$ cat src/rtl/cv32e40p_ft_vote_monitor.sv
// TMR vote-and-monitor: votes three replica bundles, attributes mismatches,
// tracks per-replica health, retires faulty replicas and re-admits them after a clean window.

module cv32e40p_ft_vote_monitor_voter #(
  parameter int unsigned WIDTH = 32
) (
  input  logic [WIDTH-1:0] i_a,
  input  logic [WIDTH-1:0] i_b,
  input  logic [WIDTH-1:0] i_c,
  input  logic [2:0]       i_adm,
  output logic [WIDTH-1:0] o_voted_c,
  output logic [2:0]       o_blk_err_c,
  output logic             o_err_det_c,
  output logic             o_err_corr_c
);

  logic [WIDTH-1:0] w_maj;

  assign w_maj = (i_a & i_b) | (i_a & i_c) | (i_b & i_c);

  // Vote according to the admitted set; a disagreeing pair falls back to its lower index
  always_comb begin
    o_voted_c    = i_a;
    o_blk_err_c  = 3'b000;
    o_err_det_c  = 1'b0;
    o_err_corr_c = 1'b0;
    case (i_adm)
      3'b111: begin
        o_voted_c    = w_maj;
        o_blk_err_c  = {i_c != w_maj, i_b != w_maj, i_a != w_maj};
        o_err_det_c  = |o_blk_err_c;
        o_err_corr_c = o_err_det_c;
      end
      3'b011: begin
        o_voted_c = i_a;
        if (i_a != i_b) begin
          o_blk_err_c = 3'b011;
          o_err_det_c = 1'b1;
        end
      end
      3'b101: begin
        o_voted_c = i_a;
        if (i_a != i_c) begin
          o_blk_err_c = 3'b101;
          o_err_det_c = 1'b1;
        end
      end
      3'b110: begin
        o_voted_c = i_b;
        if (i_b != i_c) begin
          o_blk_err_c = 3'b110;
          o_err_det_c = 1'b1;
        end
      end
      3'b001:  o_voted_c = i_a;
      3'b010:  o_voted_c = i_b;
      3'b100:  o_voted_c = i_c;
      default: o_voted_c = i_a;
    endcase
  end

endmodule

module cv32e40p_ft_vote_monitor #(
  parameter int unsigned WIDTH          = 32,
  parameter int unsigned TOUT           = 0,
  parameter int unsigned INCREMENT      = 4,
  parameter int unsigned DECREMENT      = 1,
  parameter int unsigned THRESHOLD      = 12,
  parameter int unsigned COUNT_BIT      = 4,
  parameter int unsigned RECOVER_EN     = 1,
  parameter int unsigned RECOVER_CYCLES = 64
) (
  input  logic                   clk,
  input  logic                   rst_n,
  input  logic [3*WIDTH-1:0]     to_vote_i,
  input  logic [2:0]             set_broken_i,
  output logic [3*WIDTH-1:0]     voted_o,
  output logic [2:0]             is_broken_o,
  output logic                   err_detected_o,
  output logic                   err_corrected_o,
  output logic                   all_broken_o,
  output logic [3*COUNT_BIT-1:0] health_o
);

  localparam int unsigned CLEAN_W   = $clog2(RECOVER_CYCLES + 1);
  localparam int unsigned HEALTH_MX = (1 << COUNT_BIT) - 1;

  logic [COUNT_BIT-1:0] r_health [3];
  logic [CLEAN_W-1:0]   r_clean  [3];
  logic [2:0]           r_broken;
  logic [2:0]           r_forced;
  logic                 r_all_broken;

  logic [COUNT_BIT-1:0] w_health_nxt [3];
  logic [CLEAN_W-1:0]   w_clean_nxt  [3];
  logic [CLEAN_W-1:0]   w_clean_inc  [3];
  logic [2:0]           w_broken_nxt;
  logic [2:0]           w_forced_nxt;
  logic                 w_readmitted;

  logic [2:0]           w_adm;
  logic [WIDTH-1:0]     w_lane [3];
  logic [2:0]           w_blk_err;
  logic                 w_err_det;
  logic                 w_err_corr;

  // Reset admits every lane so the output is the plain majority while rst_n is low
  assign w_adm = rst_n ? ~r_broken : 3'b111;

  for (genvar k = 0; k < 3; k++) begin : g_lane
    assign w_lane[k] = to_vote_i[k*WIDTH +: WIDTH];
    assign health_o[k*COUNT_BIT +: COUNT_BIT] = r_health[k];
  end

  if (TOUT != 0) begin : g_tout
    logic [WIDTH-1:0] w_v   [3];
    logic [2:0]       w_blk [3];
    logic [2:0]       w_det;
    logic [2:0]       w_corr;

    for (genvar j = 0; j < 3; j++) begin : g_voter
      cv32e40p_ft_vote_monitor_voter #(.WIDTH(WIDTH)) u_voter (
        .i_a          (w_lane[0]),
        .i_b          (w_lane[1]),
        .i_c          (w_lane[2]),
        .i_adm        (w_adm),
        .o_voted_c    (w_v[j]),
        .o_blk_err_c  (w_blk[j]),
        .o_err_det_c  (w_det[j]),
        .o_err_corr_c (w_corr[j])
      );
      assign voted_o[j*WIDTH +: WIDTH] = w_v[j];
    end

    // Status from the three copies is itself majority-voted
    assign w_blk_err  = (w_blk[0] & w_blk[1]) | (w_blk[0] & w_blk[2]) | (w_blk[1] & w_blk[2]);
    assign w_err_det  = (w_det[0] & w_det[1]) | (w_det[0] & w_det[2]) | (w_det[1] & w_det[2]);
    assign w_err_corr = (w_corr[0] & w_corr[1]) | (w_corr[0] & w_corr[2]) | (w_corr[1] & w_corr[2]);
  end else begin : g_single
    logic [WIDTH-1:0] w_v;

    cv32e40p_ft_vote_monitor_voter #(.WIDTH(WIDTH)) u_voter (
      .i_a          (w_lane[0]),
      .i_b          (w_lane[1]),
      .i_c          (w_lane[2]),
      .i_adm        (w_adm),
      .o_voted_c    (w_v),
      .o_blk_err_c  (w_blk_err),
      .o_err_det_c  (w_err_det),
      .o_err_corr_c (w_err_corr)
    );
    assign voted_o = {3{w_v}};
  end

  assign err_detected_o  = w_err_det;
  assign err_corrected_o = w_err_corr;
  assign is_broken_o     = r_broken;
  assign all_broken_o    = r_all_broken;

  function automatic logic [COUNT_BIT-1:0] f_health_upd(input logic [COUNT_BIT-1:0] i_cnt,
                                                         input logic             i_err);
    logic [32:0] w_cnt;
    w_cnt = 33'(i_cnt);
    if (i_err) begin
      w_cnt = w_cnt + 33'(INCREMENT);
      if (w_cnt > 33'(HEALTH_MX)) w_cnt = 33'(HEALTH_MX);
    end else if (w_cnt > 33'(DECREMENT)) begin
      w_cnt = w_cnt - 33'(DECREMENT);
    end else begin
      w_cnt = 33'd0;
    end
    return COUNT_BIT'(w_cnt);
  endfunction

  for (genvar k = 0; k < 3; k++) begin : g_inc
    assign w_clean_inc[k] = (r_clean[k] >= CLEAN_W'(RECOVER_CYCLES)) ?
                            CLEAN_W'(RECOVER_CYCLES) : r_clean[k] + CLEAN_W'(1);
  end

  // Next-state for health, retirement, forced flag and recovery window
  always_comb begin
    w_health_nxt = r_health;
    w_clean_nxt  = r_clean;
    w_broken_nxt = r_broken;
    w_forced_nxt = r_forced | set_broken_i;
    w_readmitted = 1'b0;
    for (int k = 0; k < 3; k++) begin
      if (!r_broken[k]) begin
        w_health_nxt[k] = f_health_upd(r_health[k], w_blk_err[k]);
        w_clean_nxt[k]  = '0;
        if (33'(w_health_nxt[k]) >= 33'(THRESHOLD)) w_broken_nxt[k] = 1'b1;
      end else if ((RECOVER_EN != 0) && !r_forced[k] && (r_broken != 3'b111)) begin
        if (w_lane[k] != voted_o[WIDTH-1:0]) begin
          w_clean_nxt[k] = '0;
        end else if ((w_clean_inc[k] == CLEAN_W'(RECOVER_CYCLES)) && !set_broken_i[k]
                     && !w_readmitted) begin
          w_broken_nxt[k] = 1'b0;
          w_health_nxt[k] = '0;
          w_clean_nxt[k]  = '0;
          w_readmitted    = 1'b1;
        end else begin
          w_clean_nxt[k] = w_clean_inc[k];
        end
      end
      if (set_broken_i[k]) w_broken_nxt[k] = 1'b1;
    end
  end

  always_ff @(posedge clk) begin
    if (!rst_n) begin
      for (int k = 0; k < 3; k++) begin
        r_health[k] <= '0;
        r_clean[k]  <= '0;
      end
      r_broken     <= 3'b000;
      r_forced     <= 3'b000;
      r_all_broken <= 1'b0;
    end else begin
      for (int k = 0; k < 3; k++) begin
        r_health[k] <= w_health_nxt[k];
        r_clean[k]  <= w_clean_nxt[k];
      end
      r_broken     <= w_broken_nxt;
      r_forced     <= w_forced_nxt;
      r_all_broken <= &w_broken_nxt;
    end
  end

endmodule

$ cat config.mk
export PLATFORM = asap7
export DESIGN_NAME = cv32e40p_ft_vote_monitor
export DESIGN_NICKNAME = d
export VERILOG_FILES = /design/src/rtl/cv32e40p_ft_vote_monitor.sv
export SDC_FILE = /design/constraint.sdc
export NUM_CORES = 1
export LEC_CHECK = 0
export ABC_CLOCK_PERIOD_IN_PS = 965
export BUFFER_PORTS_ARGS = -buffer_cell BUFx2_ASAP7_75t_R
export CAP_MARGIN = 30
export CORE_ASPECT_RATIO = 1.75
export CORE_UTILIZATION = 52
export CORNER = WC
export CTS_CLUSTER_DIAMETER = 25
export DETAILED_ROUTE_END_ITERATION = 10
export HOLD_SLACK_MARGIN = 3.0
export PLACE_DENSITY = 0.86
export SYNTH_ARGS = -nofsm -noshare
export SYNTH_HDL_FRONTEND = slang
export SYNTH_SLANG_ARGS = --single-unit
export TNS_END_PERCENT = 1
$ cat constraint.sdc
# times in ps, capacitances in fF
create_clock -name clk -period 965 [get_ports clk]
set_clock_uncertainty 20 [all_clocks]
set_input_delay 193 -clock clk [delete_from_list [all_inputs] [get_ports clk]]
set_output_delay 193 -clock clk [all_outputs]
set_load 5 [all_outputs]
==> results of run 1 <==
[flip-flops by register name, indices dropped and copies added (netlist names)]
| signal | flops |
|---|---|
| all_broken_o | 1 |
| r_clean | 21 |
| r_forced | 3 |
| health_o | 12 |
| is_broken_o | 3 |
[worst reg2reg max path, delay by kind of cell (launching register included)]
kind / cells / stage delay, ps
buf+inv: 3 / 211
flops: 1 / 148
simple gates: 5 / 305
compound gates: 4 / 167
xor+xnor: 1 / 40
[metal layers]
layer	track usage, %	vias to the layer above	wire length [µm]
M7	0.6781	-	24
M1	-	5470	-
M2	30.28	7858	1280
M6	0.01694	4	15
M3	37.54	2346	2701
M4	4.436	809	900
M5	17.94	26	1065
[power breakdown]
group	leakage [nW]	switching, mW	internal [mW]
Clock	31.7	0.0143	0.0256
Combinational	1630	0.118	0.0800
Sequential	107	0.00343	0.0408
[cell type report]
type	instances	area share (%)
inverters	139	3.765
well taps	166	2.983
repair buffers	276	12.76
clock inverters	1	0.04493
flip-flops and latches	40	7.216
clock buffers	7	0.9346
multi-input cells	1044	72.30
[logic make-up after synthesis]
family / count (synthesis) / synth area share, %
buffers and inverters: 364 / 15.62
AND/OR/NAND/NOR: 494 / 31.03
XOR/XNOR: 70 / 7.355
adder cells (fa/ha/maj): 8 / 0.6869
AO/OA/AOI/OAI: 472 / 37.67
flip-flops: 40 / 7.632
[per-stage QoR]
stage	instance area (µm²)	hold slack [ps]
2_1_floorplan	152.8	59.85
3_3_place_gp	160.7	61.91
3_5_place_dp	160.7	65.21
4_1_cts	162.2	65.50
5_1_grt	162.2	67.81
6_report	162.2	64.64
[cell usage after synthesis (all sizes together) (22+ instances only)]
cell type	count	share of area (%)
OA21	77	5.1
AO221	41	3.9
INV	139	4.0
OR4	60	4.0
OAI21	30	2.3
AO32	29	2.2
BUF	225	12
AO33	24	2.3
XNOR2	65	6.8
NAND2	60	3.5
AO21	118	6.8
OA211	33	2.5
AOI21	22	1.7
AND4	36	2.4
AND5	27	2.3
AO22	29	2.5
AND2	46	2.7
NOR2	30	1.7
AND3	148	8.5
DFFHQN	40	7.6
OR3	44	2.5
[worst max-delay path by stage]
stage                     end     startpoint
6_report       err_detected_o  to_vote_i[29]
3_5_place_dp     all_broken_o          rst_n
3_3_place_gp     all_broken_o          rst_n
2_1_floorplan  err_detected_o  to_vote_i[67]
4_1_cts        err_detected_o  to_vote_i[80]
5_1_grt        err_detected_o  to_vote_i[80]
==> summary.txt, run 1 <==
Floorplanning
  – Initial Util: 52.84%
  – Die height: around 25 µm
  – Die X: around 15 µm
  – IO Count: 215
  – Core Area: roughly 290 µm²
  – Area of the die: roughly 370 µm²
  – Site Rows: 83

Clocking
  – CTS Buffer Depth: 2
  – Post-CTS Resized: 0
  – Root Driver: BUFx8
  – CTS H-tree depth: 2
  – Worst skew pair latency: 70 ps
  – CTS Buf Count: 5
  – Post-CTS Setup Repair Bufs: 0
  – CTS tree: done
  – Clock-pin transition on the worst setup and hold timing paths: 26 ps
  – Hold buffers post-CTS: 0
  – Clk sink count: 40

Detailed routing
  – DR DRC count: 0
  – DR pass1 iterations: 5
  – Routed wire per std cell: approximately 3.6 µm
  – DRT iter0 DRCs: 808
  – Vias: about 17000
  – Routed WL: between 5 and 6 mm
  – Via density: about 9.9
  – Post-route ant nets: 0

STA
  – RSZ-0062 raised after global routing: no
  – Final hold vios: 0
  – Min Tclk post-route: between 900 and 1000 ps
  – Final Slew Violations: 0
  – Worst setup margin: about 46 ps
  – F_max: 1088 MHz
  – Final setup TNS: 0 ps
  – Worst-Margin Slew: between 150 and 200 ps
  – Max-slew headroom: about two fifths
  – Count of final setup violators: 0
  – Fin crit share: around 95%

Worst setup path
  – Crit. End Element: output pin
  – CP Data Arrival Time: 706 ps
  – Reg2Reg Capture Point: all_broken_o
  – Critical path depth: 11
  – R2R setup slack: about 70 ps
  – Buf/Inv on CP: 4
  – Slowest stage delay, CP: about 77 ps
  – CP top delay family: simple AND/OR/NAND/NOR gates
  – FF-to-FF Start: is_broken_o[0]
  – Worst r2r path cells: 13
  – WS Path Type: input port to output pin
  – Startpoint types: input port
  – Crit path cell chain: BUFx2 -> INVx1 -> AO33x2 -> OR4x1 -> OR4x1 -> OR2x2 -> AOI21x1 -> OA21x2 -> INVx1 -> AO21x1 -> BUFx2
  – Crit path max fanout: 10
  – Worst EP required: 752 ps
  – CP max stage cell: OR4x1

Cells and area
  – FF/Latch Area: 11.71 µm²
  – Final net count: 1607
  – Share of post-route cells with drive strength above 1: between 40% and 50%
  – Non-Filler Instances: around 1700
  – Fillers: around 1600
  – Commonest non-fill, non-tap cell in the layout: BUFx2
  – Area growth, synth to finish: 6.162%
  – Most frequent cells in the layout: BUFx2 (262), AND3x1 (148), INVx1 (137)
  – N_diodes: 0
  – Finished Core Util: between 50 and 60%
  – Footprint of the multi-input gates: 117.3 µm²

Min path
  – Hold Crit Endpoint: r_forced[0]
  – HP Start: r_forced[0]
  – Min-Delay Path Class: flop to flop
  – Hold depth: 1

Placement
  – Cells after DPL: around 1700
  – Gpl congestion: between 0.8 and 0.9
  – Pre-CTS WS: roughly 55 ps
  – HPWL Detailed: ~5 mm
  – Port Buffers: between 200 and 250

Power and ir drop
  – Total power: approximately 0.28 mW
  – Leak: roughly 1800 nW
  – Worst vdd ir: 0.7081 mV
  – Pwr/cell area: between 1500 and 2000 nW/µm²

Synthesis
  – Synthesis-stage register bit count: 40
  – Distinct cell type count after synthesis: 50
  – Syn Nets: roughly 1500
  – Avg Cell Area, Syn: between 0.1 and 0.15 µm²
  – Yosys warns: 1
  – Fraction of registers with async set/reset: 0%
  – Primary FF master, synth: DFFHQNx1
  – Synthesized area: around 150 µm²
  – Cells after Synth: 1448
  – Register area share after synthesis: between 7 and 8%

Global routing
  – Gr ovfl total: 0
  – Total track usage: between 10% and 20%
  – Pin count of the biggest net entering global routing: 35
  – First-pass GRT wire length: roughly 8.4 mm
  – Vias in the first global route: about 14000

Outcome
  – Status: finished clean

Run
  – Max-capacitance violation count: 0
No activity file was read; power rests on OpenSTA's default activity.
==> inputs of run 2 (changes only) <==
Settings changed: CORE_UTILIZATION 52 to 40, PLACE_DENSITY 0.86 to 0.72.
==> run 2 against run 1 <==
  * Non-clock buffer count rose by 10
  * Via count fell by 0.20%
  * First-iteration DRC count fell by 25%
  * Die area rose by 27%
  * Clock power rose by 16%
  * Critical path depth did not move
  * Cell area rose by 1.1%
  * Largest cell class unchanged
  * Critical path type unchanged
  * Cell count rose by 2.0%
  * Sequential cell count did not move
  * Largest power group unchanged
  * Combinational power barely moved
  * Utilization fell by 13 points
==> summary.txt, run 2 (same netlist as run 1, synthesis figures left out) <==
Placement
  – Port Buffers: 214 (unchanged)
  – Cells after DPL: 1699 (was 1665)
  – Gpl congestion: 0.7513 (was 0.8168)
  – Placed cell areas: 162.1 µm² (was 160.7 µm²)
  – HPWL Detailed: 5.218 mm (was 4.887 mm)

STA
  – Final setup TNS: 0 ps (unchanged)
  – Final Slew Violations: 0 (unchanged)
  – Fin crit share: 97.63% (was 95.28%)
  – F_max: 1061 MHz (was 1088 MHz)
  – Min Tclk post-route: 942.1 ps (was 919.4 ps)
  – Count of final setup violators: 0 (unchanged)
  – Max-slew headroom: 32.20% (was 38.47%)
  – Worst-Margin Slew: 216.9 ps (was 196.9 ps)
  – RSZ-0062 raised after global routing: no (unchanged)
  – Final hold vios: 0 (unchanged)

Detailed routing
  – DRT iter0 DRCs: 602 (was 808)
  – Via density: 9.654 (was 9.870)
  – Routed wire per std cell: 3.704 µm (was 3.579 µm)
  – Vias: 16480 (was 16513)
  – Post-route ant nets: 0 (unchanged)
  – Routed WL: 6.322 mm (was 5.988 mm)
  – DR pass1 iterations: 5 (unchanged)
  – DR DRC count: 0 (unchanged)

Worst setup path
  – Startpoint types: input port (unchanged)
  – Worst EP required: 752 ps (about the same)
  – CP max stage cell: OR5x1 (was OR4x1)
  – Crit path cell chain: BUFx2 -> INVx1 -> AO33x2 -> OR4x1 -> OR5x1 -> OR2x2 -> AOI21x1 -> OA21x2 -> INVx1 -> AO21x1 -> BUFx2 (was BUFx2 -> INVx1 -> AO33x2 -> OR4x1 -> OR4x1 -> OR2x2 -> AOI21x1 -> OA21x2 -> INVx1 -> AO21x1 -> BUFx2)
  – WS Path Type: input port to output pin (unchanged)
  – CP top delay family: simple AND/OR/NAND/NOR gates (unchanged)
  – CP Data Arrival Time: 729 ps (was 706 ps)
  – Buf/Inv on CP: 4 (unchanged)
  – Crit path max fanout: 8 (was 10)
  – Slowest stage delay, CP: 91 ps (was 77 ps)
  – Crit. End Element: output pin (unchanged)

Cells and area
  – Largest register by flop count: r_clean (unchanged)
  – Commonest non-fill, non-tap cell in the layout: BUFx2 (unchanged)
  – Most frequent cells in the layout: BUFx2 (270), AND3x1 (148), INVx1 (137) (was BUFx2 (262), AND3x1 (148), INVx1 (137))
  – Non-Filler Instances: 1707 (was 1673)
  – Final instance area: 164.0 µm² (was 162.2 µm²)
  – Area growth, synth to finish: 7.308% (was 6.162%)
  – Max reg flops: 21 (unchanged)
  – Final net count: 1617 (was 1607)
  – Share of post-route cells with drive strength above 1: 40.74% (was 40.35%)
  – N_diodes: 0 (unchanged)

Global routing
  – Gr ovfl total: 0 (unchanged)
  – M4 Resource Use GR: 4.094% (was 4.436%)
  – Pin count of the biggest net entering global routing: 45 (was 35)
  – Top Usage Layer GRT: M3 (unchanged)
  – M3 usage: 31.27% (was 37.54%)
  – Total track usage: 15.50% (was 18.41%)
  – M2 Usage GRT: 25.79% (was 30.28%)
  – First-pass GRT wire length: 8.732 mm (was 8.380 mm)
  – Vias in the first global route: 14460 (was 14485)

Min path
  – Min-Delay Path Class: flop to flop (unchanged)

Clocking
  – Root Driver: BUFx8 (unchanged)
  – CTS H-tree depth: 2 (unchanged)
  – Clock-pin transition on the worst setup and hold timing paths: 26 ps (about the same)
  – CTS Buf Count: 5 (unchanged)
  – Post-CTS Resized: 0 (unchanged)
  – CTS Buffer Depth: 2 (unchanged)
  – Worst skew pair latency: 72 ps (was 70 ps)
  – Clk sink count: 40 (unchanged)
  – Post-CTS Setup Repair Bufs: 0 (unchanged)
  – Hold buffers post-CTS: 0 (unchanged)
  – CTS tree: done (unchanged)

Floorplanning
  – Area of the die: 467.3 µm² (was 369.2 µm²)
  – Die height: 27.86 µm (was 24.68 µm)
  – Site Rows: 95 (was 83)
  – Initial Util: 40.42% (was 52.84%)
  – Core Area: 378.1 µm² (was 289.2 µm²)
  – IO Count: 215 (unchanged)
  – Die X: 16.78 µm (was 14.96 µm)

Power and ir drop
  – Worst vdd ir: 0.8769 mV (was 0.7081 mV)
  – Pwr/cell area: 1775 nW/µm² (was 1752 nW/µm²)
  – Leak: 1783 nW (was 1767 nW)

Outcome
  – Status: finished clean (unchanged)

Run
  – Max-capacitance violation count: 0 (unchanged)
[run 2: cell count changes in the layout (fill, tap and decap cells not counted)]
cell    delta
BUFx2      +8
INVx5      +1
BUFx24     +1
BUFx5      -3
BUFx10     -1
BUFx6f     +2
BUFx3      +3
INVx3      -1
[run 2: cell type report]
| class | count | area, µm² |
|---|---|---|
| clock buffers | 7 | 1.750 |
| clock inverters | 1 | 0.1021 |
| fillers | 2082 | 214.1 |
| inverters | 139 | 6.109 |
| multi-input cells | 1044 | 117.3 |
| flip-flops and latches | 40 | 11.71 |
| well taps | 190 | 5.540 |
| repair buffers | 286 | 21.49 |
[run 2: routing by layer]
metal,wire length (µm),up-vias,share of wire [%]
M3,2873,2018,45
M2,1503,8328,24
M1,-,5490,-
M5,975,31,15
M6,15,24,0.24
M7,100,-,1.6
M4,853,589,13
[run 2: path summary, 6_finish.rpt]
check	from	slack (ps)	end	depth (start not counted)
hold / removal	r_forced[0]	63	r_forced[0]	1
setup / recovery	to_vote_i[35]	23	err_detected_o	11
setup reg to reg	is_broken_o[0]	61	is_broken_o[2]	11
hold reg to reg	r_forced[0]	63	r_forced[0]	1
[run 2: through the flow]
| stage | power (mW) | hold slack (ps) | utilization [%] | setup WS [ps] |
|---|---|---|---|---|
| after CTS | 0.2870 | 63.66 | 43.37 | 41.08 |
| after floorplan | 0.2072 | 59.85 | - | 62.62 |
| after global placement | 0.2409 | 61.60 | 42.88 | 27.23 |
| after detailed placement | 0.2417 | 63.20 | 42.88 | 22.99 |
| after global routing | 0.2953 | 65.62 | 43.37 | 23.24 |
| final | 0.2911 | 63.27 | 43.37 | 22.89 |
[run 2: power breakdown]
| group | switching [mW] | leakage (nW) | internal (mW) |
|---|---|---|---|
| clock network | 0.0156 | 38.1 | 0.0306 |
| logic | 0.118 | 1640 | 0.0807 |
| registers | 0.00357 | 107 | 0.0408 |
==> inputs of run 3 (changes only) <==
Settings changed: CORE_MARGIN from default to 2.
==> run 3 against run 2 <==
  * Non-clock buffer count decreased by 20
  * Count of clock-buffer cells in the layout increased by 1
  * First-iteration DRC count decreased by 10%
  * Via count decreased by 1.4%
  * Worst setup slack improved by 2.3 ps
  * Fmax increased by 0.25%
==> summary.txt, run 3 (same netlist as run 1, synthesis figures left out) <==
Floorplanning
  – Die X: 18.78 µm (was 16.78 µm)
  – Die height: 29.86 µm (was 27.86 µm)
  – IO Count: 215 (unchanged)
  – Core Area: 376.7 µm² (was 378.1 µm²)
  – Initial Util: 40.57% (was 40.42%)
  – Site Rows: 95 (unchanged)
  – Area of the die: 560.5 µm² (was 467.3 µm²)

Power and ir drop
  – Worst vdd ir: 0.7084 mV (was 0.8769 mV)
  – Leak: 1758 nW (was 1783 nW)
  – Total power: 0.2846 mW (was 0.2911 mW)
  – Pwr/cell area: 1754 nW/µm² (was 1775 nW/µm²)

Placement
  – Gpl congestion: 0.7744 (was 0.7513)
  – Pre-CTS WS: 44.23 ps (was 22.99 ps)
  – HPWL Detailed: 5.395 mm (was 5.218 mm)
  – Port Buffers: 214 (unchanged)
  – Cells after DPL: 1679 (was 1699)

Detailed routing
  – Via density: 9.628 (was 9.654)
  – Routed wire per std cell: 3.870 µm (was 3.704 µm)
  – Wire length on M4: 947 µm (was 853 µm)
  – Post-route ant nets: 0 (unchanged)
  – DR DRC count: 0 (unchanged)
  – Vias: 16242 (was 16480)
  – Routed WL: 6.528 mm (was 6.322 mm)
  – DR pass1 iterations: 5 (unchanged)
  – M3 Routed Length: 2.897 mm (was 2.873 mm)
  – M2 wire length: 1.484 mm (was 1.503 mm)
  – DRT iter0 DRCs: 541 (was 602)

Clocking
  – Clk sink count: 40 (unchanged)
  – CTS tree: done (unchanged)
  – CTS H-tree depth: 2 (unchanged)
  – Hold buffers post-CTS: 0 (unchanged)
  – CTS Buffer Depth: 2 (unchanged)
  – Worst skew pair latency: 70 ps (was 72 ps)
  – Post-CTS Resized: 0 (unchanged)
  – CTS Buf Count: 5 (unchanged)
  – Root Driver: BUFx8 (unchanged)
  – Clock-pin transition on the worst setup and hold timing paths: 24 ps (was 26 ps)
  – Post-CTS Setup Repair Bufs: 0 (unchanged)

STA
  – Worst-Margin Slew: 170.8 ps (was 216.9 ps)
  – F_max: 1064 MHz (was 1061 MHz)
  – Final hold vios: 0 (unchanged)
  – Count of final setup violators: 0 (unchanged)
  – Fin crit share: 97.38% (was 97.63%)
  – Min Tclk post-route: 939.8 ps (was 942.1 ps)
  – RSZ-0062 raised after global routing: no (unchanged)
  – Max-slew headroom: 46.63% (was 32.20%)
  – Final setup TNS: 0 ps (unchanged)
  – Worst setup margin: 25.24 ps (was 22.89 ps)
  – Final Slew Violations: 0 (unchanged)

Worst setup path
  – Slowest stage delay, CP: 87 ps (was 91 ps)
  – Buf/Inv on CP: 4 (unchanged)
  – WS Path Type: input port to output pin (unchanged)
  – Worst EP required: 752 ps (about the same)
  – Worst r2r path cells: 12 (was 11)
  – Crit. End Element: output pin (unchanged)
  – Reg2Reg Capture Point: is_broken_o[2] (unchanged)
  – Startpoint types: input port (unchanged)
  – Critical path origin: to_vote_i[71] (was to_vote_i[35])
  – CP Data Arrival Time: 727 ps (was 729 ps)
  – CP top delay family: simple AND/OR/NAND/NOR gates (unchanged)
  – FF-to-FF Start: is_broken_o[0] (unchanged)
  – R2R setup slack: 60 ps (was 61 ps)
  – CP max stage cell: OR4x1 (was OR5x1)
  – Most used cell, CP: OR4x1
  – Crit path max fanout: 11 (was 8)
  – Crit path cell chain: BUFx2 -> INVx1 -> AND3x1 -> OR4x1 -> OR4x1 -> OR4x1 -> AOI21x1 -> OA21x2 -> INVx1 -> AO21x1 -> BUFx2 (was BUFx2 -> INVx1 -> AO33x2 -> OR4x1 -> OR5x1 -> OR2x2 -> AOI21x1 -> OA21x2 -> INVx1 -> AO21x1 -> BUFx2)

Min path
  – Hold Crit Endpoint: r_forced[0] (unchanged)
  – HP Start: r_forced[0] (unchanged)
  – Min-Delay Path Class: flop to flop (unchanged)
  – Hold depth: 1 (unchanged)

Outcome
  – Status: finished clean (unchanged)

Global routing
  – First-pass GRT wire length: 8.876 mm (was 8.732 mm)
  – Pin count of the biggest net entering global routing: 42 (was 45)
  – Total track usage: 13.13% (was 15.50%)
  – Gr ovfl total: 0 (unchanged)
  – Vias in the first global route: 14110 (was 14460)

Cells and area
  – Share of post-route cells with drive strength above 1: 39.95% (was 40.74%)
  – Final net count: 1597 (was 1617)
  – Non-Filler Instances: 1687 (was 1707)
  – Largest register by flop count: r_clean (unchanged)
  – Area growth, synth to finish: 6.201% (was 7.308%)
  – Most frequent cells in the layout: BUFx2 (251), AND3x1 (148), INVx1 (137) (was BUFx2 (270), AND3x1 (148), INVx1 (137))
  – N_diodes: 0 (unchanged)
  – Max reg flops: 21 (unchanged)
  – Commonest non-fill, non-tap cell in the layout: BUFx2 (unchanged)

Run
  – Max-capacitance violation count: 0 (unchanged)
==> run 3: cell count changes in the layout (fill, tap and decap cells not counted), sizes merged <==
cell | previous run | this run
BUF | 293 | 274
INV | 140 | 139
==> run 3: worst max path at each step <==
| stage | endpoint | depth (start not counted) |
|---|---|---|
| after floorplan | err_detected_o | 11 |
| after global placement | err_detected_o | 11 |
| after detailed placement | err_detected_o | 11 |
| after CTS | err_detected_o | 11 |
| after global routing | err_detected_o | 11 |
| final | err_detected_o | 11 |
==> run 3: metrics by stage <==
stage	instance area, µm²	utilization, %	hold WS [ps]
floorplan	152.8	-	59.85
global placement	160.7	42.66	63.65
detailed placement	160.7	42.66	63.49
CTS	162.3	43.08	63.83
global route	162.3	43.08	64.30
finish	162.3	43.08	62.59
==> run 3: worst register-to-register path: stages, from the launching register on <==
cell	delay, ps
DFFHQNx2	144
BUFx2	72
XNOR2x1	42
AOI21x1	30
AND2x4	70
BUFx3	96
AOI221x1	59
AO22x1	60
OR5x1	77
OR4x1	79
AND5x2	69
AOI21x1	31
OA21x2	41
==> run 3: layout make-up <==
type                            instances  area, µm²
Timing Repair Buffer                  266      20.06
Tap cell                              190      5.540
Multi-Input combinational cell       1044      117.3
Inverter                              139      6.109
Clock buffer                            8      1.589
Fill cell                            2087      214.4
Sequential cell                        40      11.71
==> run 3: where the power goes <==
group	internal (mW)	leakage [nW]	switching (mW)
Sequential	0.0408	107	0.00344
Combinational	0.0800	1620	0.119
Clock	0.0261	31.6	0.0138
Total	0.147	1760	0.136
==> run 3: layer usage <==
metal	part of all wire (%)	GRT usage, %
M7	1.4	1.684
M6	0.28	0.1776
M5	17	11.55
M4	15	4.370
M3	44	26.20
M2	23	21.21
